--- src/rtl/browar_pkg.sv ---
// Shared types and sizing for the writeback stage and its pending-write scoreboard.
// Link writes split a PC into a lo half {pc[DATA_W-2:0],1'b0} and a hi half pc[PC_W-1:DATA_W-1].
package browar_pkg;

    localparam int DATA_W = 16;
    localparam int ADDR_W = 4;
    localparam int REG_N  = 16;
    localparam int PC_W   = 31;

    typedef enum logic {
        WB_IDLE,
        WB_LINK_HI
    } wb_state_t;

    typedef enum logic [2:0] {
        SRC_NONE,
        SRC_ALU,
        SRC_MEM,
        SRC_LINK_LO,
        SRC_LINK_HI
    } wb_src_t;

    function automatic logic [DATA_W-1:0] link_lo_half(input logic [PC_W-1:0] pc);
        return {pc[DATA_W-2:0], 1'b0};
    endfunction

    function automatic logic [DATA_W-1:0] link_hi_half(input logic [PC_W-1:0] pc);
        return pc[PC_W-1:DATA_W-1];
    endfunction

endpackage

--- src/rtl/wb_scoreboard.sv ---
// Pending-write bitmask: a completed write clears its bit, a decode claim sets one.
// When both hit the same register in one cycle the claim wins.
module wb_scoreboard
    import browar_pkg::*;
(
    input  logic              clk,
    input  logic              rst_n,
    input  logic              clr_valid,
    input  logic [ADDR_W-1:0] clr_reg,
    input  logic              set_valid,
    input  logic [ADDR_W-1:0] set_reg,
    output logic [REG_N-1:0]  pending
);

    logic [REG_N-1:0] r_pending;
    logic [REG_N-1:0] w_clr_mask;
    logic [REG_N-1:0] w_set_mask;

    always_comb begin
        w_clr_mask = '0;
        w_set_mask = '0;
        if (clr_valid) w_clr_mask[clr_reg] = 1'b1;
        if (set_valid) w_set_mask[set_reg] = 1'b1;
    end

    // Set is OR-ed after the clear so a same-register claim survives the clear.
    always_ff @(posedge clk) begin
        if (!rst_n) begin
            r_pending <= '0;
        end else begin
            r_pending <= (r_pending & ~w_clr_mask) | w_set_mask;
        end
    end

    assign pending = r_pending;

endmodule

--- src/rtl/writeback.sv ---
// Final pipeline stage: arbitrates ALU, load and two-beat link writes onto the single
// register-file write port, and tracks outstanding destinations for RAW stalls upstream.
module writeback
    import browar_pkg::*;
(
    input  logic              cpu_clk,
    input  logic              cpu_rst,
    input  logic              alu_valid,
    input  logic [ADDR_W-1:0] alu_dst,
    input  logic [DATA_W-1:0] alu_value,
    input  logic              mem_valid,
    output logic              mem_ready,
    input  logic [ADDR_W-1:0] mem_dst,
    input  logic [DATA_W-1:0] mem_value,
    input  logic              link_valid,
    output logic              link_ready,
    input  logic [ADDR_W-1:0] link_dst_lo,
    input  logic [ADDR_W-1:0] link_dst_hi,
    input  logic [PC_W-1:0]   link_pc,
    input  logic              claim_valid,
    input  logic [ADDR_W-1:0] claim_reg,
    output logic              rf_we,
    output logic [ADDR_W-1:0] rf_waddr,
    output logic [DATA_W-1:0] rf_wdata,
    output logic [REG_N-1:0]  pending,
    output logic              wb_stall,
    output wb_state_t         dbg_state
);

    // Handshake: mem_ready/link_ready are combinational accepts, high only in the cycle
    // the matching valid is taken; ALU results have no ready and are always taken.

    wb_state_t         r_state;
    wb_state_t         w_next_state;
    wb_src_t           w_src;
    logic [ADDR_W-1:0] r_hi_dst;
    logic [DATA_W-1:0] r_hi_data;
    logic              r_we;
    logic [ADDR_W-1:0] r_waddr;
    logic [DATA_W-1:0] r_wdata;
    logic [ADDR_W-1:0] w_waddr;
    logic [DATA_W-1:0] w_wdata;

    always_comb begin
        w_next_state = r_state;
        w_src        = SRC_NONE;
        link_ready   = 1'b0;
        mem_ready    = 1'b0;
        case (r_state)
            WB_IDLE: begin
                if (alu_valid) begin
                    w_src = SRC_ALU;
                end else if (link_valid) begin
                    w_src        = SRC_LINK_LO;
                    link_ready   = 1'b1;
                    w_next_state = WB_LINK_HI;
                end else if (mem_valid) begin
                    w_src     = SRC_MEM;
                    mem_ready = 1'b1;
                end
            end
            WB_LINK_HI: begin
                // A late ALU result still owns the port; the hi half waits behind it.
                if (alu_valid) begin
                    w_src = SRC_ALU;
                end else begin
                    w_src        = SRC_LINK_HI;
                    w_next_state = WB_IDLE;
                end
            end
            default: w_next_state = WB_IDLE;
        endcase
        if (!cpu_rst) begin
            link_ready = 1'b0;
            mem_ready  = 1'b0;
        end
    end

    always_comb begin
        w_waddr = '0;
        w_wdata = '0;
        case (w_src)
            SRC_ALU: begin
                w_waddr = alu_dst;
                w_wdata = alu_value;
            end
            SRC_MEM: begin
                w_waddr = mem_dst;
                w_wdata = mem_value;
            end
            SRC_LINK_LO: begin
                w_waddr = link_dst_lo;
                w_wdata = link_lo_half(link_pc);
            end
            SRC_LINK_HI: begin
                w_waddr = r_hi_dst;
                w_wdata = r_hi_data;
            end
            default: begin
                w_waddr = '0;
                w_wdata = '0;
            end
        endcase
    end

    always_ff @(posedge cpu_clk) begin
        if (!cpu_rst) begin
            r_state   <= WB_IDLE;
            r_hi_dst  <= '0;
            r_hi_data <= '0;
            r_we      <= 1'b0;
            r_waddr   <= '0;
            r_wdata   <= '0;
        end else begin
            r_state <= w_next_state;
            if (w_src == SRC_LINK_LO) begin
                r_hi_dst  <= link_dst_hi;
                r_hi_data <= link_hi_half(link_pc);
            end
            r_we    <= (w_src != SRC_NONE);
            r_waddr <= w_waddr;
            r_wdata <= w_wdata;
        end
    end

    wb_scoreboard u_scoreboard (
        .clk       (cpu_clk),
        .rst_n     (cpu_rst),
        .clr_valid (r_we),
        .clr_reg   (r_waddr),
        .set_valid (claim_valid),
        .set_reg   (claim_reg),
        .pending   (pending)
    );

    assign rf_we     = r_we;
    assign rf_waddr  = r_waddr;
    assign rf_wdata  = r_wdata;
    assign wb_stall  = (r_state == WB_LINK_HI) || link_ready;
    assign dbg_state = r_state;

endmodule

--- config.mk ---
export PLATFORM = asap7
export DESIGN_NAME = writeback
export DESIGN_NICKNAME = d
export VERILOG_FILES = /design/src/rtl/browar_pkg.sv /design/src/rtl/wb_scoreboard.sv /design/src/rtl/writeback.sv
export SDC_FILE = /design/constraint.sdc
export NUM_CORES = 1
export LEC_CHECK = 0
export BUFFER_PORTS_ARGS = -buffer_cell BUFx2_ASAP7_75t_R
export CAP_MARGIN = 20
export CORE_MARGIN = 0.5
export CORE_UTILIZATION = 51
export CORNER = TC
export CTS_BUF_LIST = BUFx4_ASAP7_75t_R
export CTS_CLUSTER_SIZE = 24
export DETAILED_ROUTE_END_ITERATION = 8
export GPL_TIMING_DRIVEN = 0
export MAX_ROUTING_LAYER = M5
export PLACE_DENSITY = 0.86
export SLEW_MARGIN = 20
export SYNTH_ARGS = -nofsm -noshare
export SYNTH_HDL_FRONTEND = slang
export SYNTH_HIERARCHICAL = 1
export SYNTH_MINIMUM_KEEP_SIZE = 0
export SYNTH_SLANG_ARGS = --single-unit
--- constraint.sdc ---
# times in ps, capacitances in fF
create_clock -name cpu_clk -period 224 [get_ports cpu_clk]
set_input_delay 33.6 -clock cpu_clk [delete_from_list [all_inputs] [get_ports cpu_clk]]
set_output_delay 33.6 -clock cpu_clk [all_outputs]
set_load 3 [all_outputs]
==> flow_summary.toml, run 1 <==
[clock_tree]
numClockSinks = 58
clockBufferDepth = 2
cts_max_level = 3
cts_tree = "done"
clock_latency_ps = 62
numCtsBuffers = 9
root_buffer = "BUFx4"
clk_pin_slew_worst_paths_ps = 22

[finish]
fin_util = 0.744
areaGrowthSynthToFinish_pct = 39.7
final_cells = 547
final_nets = 567
drive_above_1_share = 0.584
n_antenna_cell = 0
postLayoutCellArea_um2 = 57.0
final_cell_mix = "BUFx2, INVx1, DFFHQNx1, OR4x1, AO32x1"
n_fill_cell = 399
final_common_cell = "BUFx2"

[route]
first_iter_violations = 97
vias = 3774
antenna_left = 0
drt-wirelength-per-cell_um = 1.84
routed_via_density = 6.90
post-route-drc-count = 0
drt_first_pass_iters = 4
drt-m2-wl_um = 313
wl_m4_um = 135
m3_length_um = 488
wirelength_mm = 1.01

[pwr]
pwr_density_cell_nw_per_um2 = 12700
sequentialPowerShare = 0.461
internal_power_uw = 513
p_sw_uw = 209
power.leakage_nw = 51.9
p_comb_frac = 0.240
ir_worst_vdd_uv = 3210
switching_share = 0.290
p_clk_frac = 0.299

[global_route]
grt_max_degree = 12
grtUsageTotal = 0.163
grt_pass1_vias = 3707
grt_pass1_wl_mm = 1.59
overflow = 0

[floorplanning]
core_area_um2 = 76.5
die-area_um2 = 98.8
die_w_um = 9.94
initial_core_util = 0.533
fp.dieH_um = 9.94
io_pins = 130
rows = 32

[sta]
setup_violations = 25
maxSlewHeadroom = 0.878
period_share = 1.08
max_freq_mhz = 4130
finalWorstSetupSlack_ps = -18.2
worst_pin_slew_ps = 39.0
final_max_slew_viol_count = 0
tns_ps = -97.3
fin_skew_ps = 3.56
hold_violations = 0
period_needed_ps = 242
rsz0062_at_grt = "yes"

[setup_path]
rr_startpoint = "dbg_state$_SDFF_PN0_"
start_kind = "flop"
worstSetupPathType = "flop to output port"
rrSetupSlack_ps = -4
cp_num_buf_inv = 2
cpMaxStageDelayCell = "DFFHQNx2"
cp_data_required_time_ps = 190
slowest_delay_ps = 64
cp-startpoint = "dbg_state$_SDFF_PN0_"
cp_common_cell = "BUFx6f"
r2r-end = "rf_wdata[14]$_SDFF_PN0_"
critPathCaptureType = "output port"
crit_fanout = 5
critPathArrivalTime_ps = 209
crit_family = "flip-flops"
reg2regPathDepth = 6
crit_path_cell_trace = "BUFx6f > AND5x2 > BUFx6f"

[placement]
dp_hpwl_um = 767
gp_congestion = 0.570
post_dp_cell_area_um2 = 52.0
place_inst = 499
place.port_buffers = 128

[run]
max_cap_viol_count = 0

[synth]
synth.distinct_cells = 28
yosysWarnings = 33
synthCells = 307
synth.net_count = 396
syn_avg_cell_area_um2 = 0.133
syn-cell-area_um2 = 40.8
ys_seq_area_frac = 0.415
ys_ff_latch = 58

[run_status]
violations = "negative setup slack"
status = "finished with violations"

[worst_hold_path]
min_path_type = "input pin to flop"
min_to = "rf_waddr[2]$_SDFF_PN0_"
hp-start = "mem_dst[2]"
holdPathStages = 3
-- how the worst max path moves through the flow --
stage	end	slack (ps)	depth (start not counted)
finish	mem_ready	-18	3
global route	mem_ready	-25	3
CTS	mem_ready	-19	3
detailed placement	link_ready	-18	4
global placement	link_ready	-16	4
floorplan	wb_stall	9	3
-- tightest hold or removal path, delay by kind of cell --
kind	cells	cell delay, ps
buffers and inverters	2	31
AOI/OAI and AO/OA	1	18
-- power groups by stage --
stage / clock [mW] / sequential (mW) / combinational, mW
6_report: 0.216 / 0.333 / 0.173
4_1_cts: 0.216 / 0.333 / 0.164
3_5_place_dp: 0 / 0.346 / 0.153
3_3_place_gp: 0 / 0.345 / 0.151
5_1_grt: 0.227 / 0.334 / 0.180
2_1_floorplan: 0 / 0.345 / 0.102
-- cell families after synthesis --
| kind of cell | after synthesis | share of synthesized area |
|---|---|---|
| buffers and inverters | 95 | 0.151 |
| AO/OA/AOI/OAI | 80 | 0.248 |
| AND/OR/NAND/NOR | 74 | 0.186 |
| flip-flops | 58 | 0.415 |
-- cell type report --
cell class,instances,area (µm²),area share
plain buffers,23,2.48,0.0435
clock buffers,10,1.02,0.0179
clock inverters,6,0.510,0.00896
inverters,67,3.18,0.0558
multi-input cells,154,17.9,0.314
flip-flops and latches,58,16.9,0.297
well taps,64,1.87,0.0328
repair buffers,165,13.1,0.230
-- through the flow --
step | worst slack (ps) | power (mW) | hold slack (ps)
3_3_place_gp | -16.3 | 0.497 | 57.6
2_1_floorplan | 9.36 | 0.447 | 40.6
3_5_place_dp | -17.6 | 0.498 | 57.7
4_1_cts | -18.6 | 0.713 | 6.25
5_1_grt | -24.7 | 0.740 | 4.02
6_report | -18.2 | 0.723 | 7.67
-- state kept, by name, summed over array words and instances, names as in the netlist --
register	flops
dbg_state	1
r_hi_data	16
r_hi_dst	4
rf_waddr	4
rf_wdata	16
rf_we	1
u_scoreboard/pending	16
-- cell usage after synthesis, drive strengths merged --
cell type   n  share of area
OA31        1         0.0054
OR5         3         0.0086
OR2        20          0.043
AND5        2          0.010
BUF        28          0.075
INV        67          0.076
AO32       34           0.10
AO221      19          0.071
NOR3        1         0.0039
DFFHQN     58           0.41
AND2        3         0.0079
NAND2       3          0.011
OR3         5          0.011
OA21        2         0.0050
NAND3       1         0.0039
OR4        27          0.068
OA211      21          0.060
AND3        9          0.019
AO21        3         0.0064
-- what timing repair did --
| action | in CTS | in global routing |
|---|---|---|
| resized for setup | 19 | 19 |
| setup buffers | 7 | 7 |
| hold endpoints to repair | 19 | 0 |
| setup endpoints to repair | 4 | 29 |
| hold buffers | 19 | 0 |
| cloned | 0 | 4 |
| pin swaps | 2 | 8 |
-- metal layers --
metal	up-vias	share of wire	GRT usage
M3	360	0.48	0.250
M6	0	0	-
M7	-	0	-
M5	0	0.068	0.0637
M4	91	0.13	0.0381
M1	1464	-	-
M2	1859	0.31	0.261
No activity file was read; power rests on OpenSTA's default activity.
==> run 2, diff against run 1 <==
SETUP_SLACK_MARGIN = 5.0   (was not set)
==> run 2 against run 1 <==
The flow still finishes with violations (negative setup slack). Clock skew decreased by 0.062 ps. Routed wire length increased by 2.9%. Non-clock buffer count increased by 5. Sequential power about the same. Combinational power about the same. Highest routed layer unchanged.
==> flow_summary.toml, run 2 (same netlist as run 1, synthesis figures left out) <==
[run_status]
status = "finished with violations"
violations = "negative setup slack"

[route]
post-route-drc-count = 0
m3_length_um = 515
routed_via_density = 7.00
wl_m4_um = 118
wirelength_mm = 1.04
antenna_left = 0
drt-wirelength-per-cell_um = 1.88
drt_first_pass_iters = 4
vias = 3866
drt-m2-wl_um = 334
first_iter_violations = 125

[pwr]
ir_worst_vdd_uv = 3200
power.leakage_nw = 52.1
pwr_density_cell_nw_per_um2 = 12700

[floorplanning]
rows = 32
initial_core_util = 0.533
io_pins = 130
die-area_um2 = 98.8
core_area_um2 = 76.5
die_w_um = 9.94
fp.dieH_um = 9.94

[worst_hold_path]
holdPathStages = 3
min_path_type = "input pin to flop"
hp-start = "mem_value[3]"
min_to = "rf_wdata[3]$_SDFF_PN0_"

[finish]
final_common_cell = "BUFx2"
areaGrowthSynthToFinish_pct = 40.1
n_antenna_cell = 0
n_fill_cell = 391
final_cells = 552
final_nets = 572
fin_util = 0.747
final_cell_mix = "BUFx2, INVx1, DFFHQNx1, OR4x1, AO32x1"
drive_above_1_share = 0.588

[clock_tree]
cts_tree = "done"
cts_max_level = 3
clock_latency_ps = 61
clk_pin_slew_worst_paths_ps = 22
numCtsBuffers = 9
numClockSinks = 58
root_buffer = "BUFx4"
clockBufferDepth = 2

[setup_path]
reg2regPathDepth = 6
start_kind = "flop"
rrSetupSlack_ps = -18
crit_path_cell_trace = "BUFx6f > INVx6 > BUFx6f > AO21x1 > BUFx3"
rr_startpoint = "dbg_state$_SDFF_PN0_"
worstSetupPathType = "flop to output port"
slowest_delay_ps = 64
critPathArrivalTime_ps = 218
r2r-end = "rf_wdata[13]$_SDFF_PN0_"
cp_common_cell = "BUFx6f"
cpMaxStageDelayCell = "DFFHQNx2"
critPathCaptureType = "output port"
cp_data_required_time_ps = 190
crit_fanout = 5

[sta]
worst_pin_slew_ps = 40.7
maxSlewHeadroom = 0.873
rsz0062_at_grt = "yes"
holdWs_ps = 7.48
max_freq_mhz = 3980
period_share = 1.12
setup_violations = 38
finalWorstSetupSlack_ps = -27.5
hold_violations = 0
final_max_slew_viol_count = 0
fin_skew_ps = 3.50
period_needed_ps = 251

[placement]
place_inst = 499
place.port_buffers = 128
gp_congestion = 0.570
dp_hpwl_um = 767

[run]
max_cap_viol_count = 0

[global_route]
grt_pass1_wl_mm = 1.60
grt_max_degree = 12
grt_pass1_vias = 3705
overflow = 0
grtUsageTotal = 0.164
==> run 2: cell types whose count changed in the layout (fill, tap and decap cells not counted), sizes merged <==
cell	delta
BUF	+5
==> run 2: where the power goes <==
part           internal [mW]  switching (mW)
clock network         0.0924           0.124
registers              0.327         0.00549
logic                 0.0935          0.0807
total                  0.513           0.211
==> run 2: cell type report <==
type	count	area, µm²	area share
Clock inverter	6	0.510	0.00893
Clock buffer	10	1.02	0.0179
Buffer	25	2.77	0.0485
Inverter	67	3.15	0.0551
Tap cell	64	1.87	0.0327
Sequential cell	58	16.9	0.296
Multi-Input combinational cell	154	17.8	0.312
Timing Repair Buffer	168	13.1	0.229
==> run 2: worst max-delay path by stage <==
stage / start / endpoint / slack, ps / cells after the start
global placement: dbg_state$_SDFF_PN0_ / link_ready / -16 / 4
floorplan: dbg_state$_SDFF_PN0_ / wb_stall / 9 / 3
detailed placement: dbg_state$_SDFF_PN0_ / link_ready / -18 / 4
global route: dbg_state$_SDFF_PN0_ / wb_stall / -33 / 5
finish: dbg_state$_SDFF_PN0_ / wb_stall / -27 / 5
CTS: dbg_state$_SDFF_PN0_ / wb_stall / -31 / 4
==> run 2: per-layer routing <==
metal	share of wire	track usage
M2	0.32	0.262
M5	0.066	0.0654
M4	0.11	0.0385
M3	0.50	0.253
M6	0	-
M7	0	-
==> run 2: critical path: cells and delay by family, from the launching register on <==
kind                   cells  cell delay (ps)
buffers and inverters      4               69
flip-flops                 1               64
AO/OA/AOI/OAI              1               22
==> run 2: what timing repair did <==
action	in CTS	in global routing
endpoints found under the setup margin	5	36
setup buffers	9	8
gates resized for setup	23	11
hold endpoints to repair	19	0
hold buffers	19	0
pin swaps	2	4
cloned	0	5
==> run 2: through the flow <==
stage | cell area, µm² | setup TNS [ps] | power (mW) | setup WS (ps)
6_report | 57.1 | -406 | 0.724 | -27.5
5_1_grt | 57.1 | -529 | 0.740 | -32.5
4_1_cts | 56.3 | -94.3 | 0.716 | -30.7
3_5_place_dp | 52.0 | -33.8 | 0.498 | -17.6
3_3_place_gp | 52.0 | -31.6 | 0.497 | -16.3
2_1_floorplan | 40.8 | 0 | 0.447 | 9.36
==> run 3, diff against run 2 <==
CAP_MARGIN = not set   (was 20)
REMOVE_ABC_BUFFERS = 1   (was not set)
==> run 3 against run 2 <==
The flow still finishes with violations (negative setup slack). Hold slack better by 0.93 ps. Maximum frequency rose by 0.99%. Global-route usage up 0.27 points. Clock power shrank 7%. Cell count shrank 3.8%. Critical path depth shrank 2. Setup slack better by 2.5 ps. Clock skew decreased by 0.21 ps. Routed wire length increased by 8.4%. Core utilization is 1.3 points lower. Critical path type unchanged. Highest routed layer unchanged.
==> flow_summary.toml, run 3 (same netlist as run 1, synthesis figures left out) <==
[clock_tree]
clock_latency_ps = 60
cts_tree = "done"
clk_pin_slew_worst_paths_ps = 20
root_buffer = "BUFx4"
numCtsBuffers = 9
clockBufferDepth = 2
numClockSinks = 58
cts_max_level = 3

[setup_path]
crit_path_cell_trace = "BUFx6f > AND5x2 > BUFx6f"
cp_common_cell = "BUFx6f"
worstSetupPathType = "flop to output port"
reg2regPathDepth = 7
cp_num_buf_inv = 2
cpMaxStageDelayCell = "DFFHQNx2"
rr_startpoint = "dbg_state$_SDFF_PN0_"
r2r-end = "r_hi_data[1]$_SDFFE_PN0P_"
start_kind = "flop"
rrSetupSlack_ps = -19
slowest_delay_ps = 69
crit_family = "flip-flops"
crit_fanout = 4
cp_data_required_time_ps = 190
critPathCaptureType = "output port"
critPathArrivalTime_ps = 215

[global_route]
overflow = 0
grt_pass1_vias = 3633
grtUsageTotal = 0.167
grt_pass1_wl_mm = 1.59
grt_max_degree = 48

[finish]
n_antenna_cell = 0
final_cell_mix = "BUFx2, DFFHQNx1, INVx1, OR4x1, AO32x1"
final_common_cell = "BUFx2"
areaGrowthSynthToFinish_pct = 37.6
drive_above_1_share = 0.578
final_nets = 552

[floorplanning]
initial_core_util = 0.533
fp.dieH_um = 9.94
rows = 32
die-area_um2 = 98.8
die_w_um = 9.94
core_area_um2 = 76.5
io_pins = 130

[pwr]
p_sw_uw = 198
p_comb_frac = 0.239
power.leakage_nw = 51.0
switching_share = 0.281
pwr_density_cell_nw_per_um2 = 12600
p_clk_frac = 0.286
sequentialPowerShare = 0.475
ir_worst_vdd_uv = 3950
internal_power_uw = 506

[route]
drt_first_pass_iters = 4
wirelength_mm = 1.12
post-route-drc-count = 0
first_iter_violations = 127
antenna_left = 0
drt-wirelength-per-cell_um = 2.12
routed_via_density = 7.27
vias = 3858

[sta]
period_needed_ps = 249
final_max_slew_viol_count = 0
max_freq_mhz = 4020
worst_pin_slew_ps = 148
period_share = 1.11
maxSlewHeadroom = 0.536
rsz0062_at_grt = "yes"
setup_violations = 37
finalWorstSetupSlack_ps = -25.0
fin_skew_ps = 3.29
holdWs_ps = 8.41
hold_violations = 0
tns_ps = -403

[run_status]
violations = "negative setup slack"
status = "finished with violations"

[placement]
place.port_buffers = 129
dp_hpwl_um = 649
gp_congestion = 0.570

[run]
max_cap_viol_count = 0

[worst_hold_path]
hp-start = "mem_value[4]"
min_path_type = "input pin to flop"
holdPathStages = 3
min_to = "rf_wdata[4]$_SDFF_PN0_"
==> run 3: cell count changes in the layout (fill, tap and decap cells not counted), moves of 3 or more <==
| cell | previous run | this run |
|---|---|---|
| BUFx3 | 21 | 8 |
| INVx2 | 4 | 8 |
| INVx8 | 0 | 5 |
| BUFx12f | 0 | 3 |
| INVx1 | 60 | 56 |
| BUFx2 | 151 | 143 |
| BUFx6f | 19 | 7 |
| INVx4 | 5 | 1 |
==> run 3: per-stage QoR <==
| step | power [mW] | utilization | worst slack, ps | cell area, µm² | instances |
|---|---|---|---|---|---|
| final | 0.705 | 0.733 | -25.0 | 56.1 | 531 |
| after global routing | 0.721 | 0.733 | -28.7 | 56.1 | 531 |
| after CTS | 0.691 | 0.710 | -29.3 | 54.3 | 523 |
| after detailed placement | 0.482 | 0.640 | -130 | 49.0 | 472 |
| after global placement | 0.480 | 0.640 | -129 | 49.0 | 472 |
| after floorplan | 0.427 | - | -22.2 | 37.7 | 279 |
==> run 3: worst max-delay path by stage <==
stage	startpoint	cells after the start	endpoint
floorplan	dbg_state$_SDFF_PN0_	3	rf_wdata[10]$_SDFF_PN0_
global placement	alu_valid	5	link_ready
detailed placement	alu_valid	5	link_ready
CTS	dbg_state$_SDFF_PN0_	3	mem_ready
global route	dbg_state$_SDFF_PN0_	3	mem_ready
finish	dbg_state$_SDFF_PN0_	3	mem_ready
==> run 3: power by group through the flow <==
stage	combinational [mW]	sequential, mW	clock, mW
final	0.169	0.335	0.202
after global routing	0.174	0.335	0.212
after CTS	0.156	0.334	0.201
after detailed placement	0.137	0.346	0
after global placement	0.135	0.345	0
after floorplan	0.0817	0.345	0
==> run 3: layer usage <==
metal,global-route usage,routed length [µm],vias to the layer above
M5,0.0900,110,0
M4,0.0323,163,108
M3,0.233,492,367
M6,-,0,0
M2,0.280,358,1938
M7,-,0,-
M1,-,-,1445
==> run 3: repair_timing <==
item	in CTS	in global routing
setup buffers	11	4
pin swaps	10	10
gates resized for setup	33	20
hold endpoints to repair	19	0
cloned	6	5
hold buffers	19	0
setup endpoints to repair	51	46
==> run 3: layout make-up <==
class                      count  area (µm²)
tap                           64        1.87
clock buffer                  11        1.12
fill                         387        20.4
timing repair buffer         162        13.0
multi-input combinational    160        18.9
clock inverter                 4       0.248
inverter                      67        3.34
timing repair inverter         5       0.671
sequential                    58        16.9
==> run 3: worst min-delay path: stages <==
cell    delay, ps
BUFx2          15
BUFx2          17
AO32x1         18
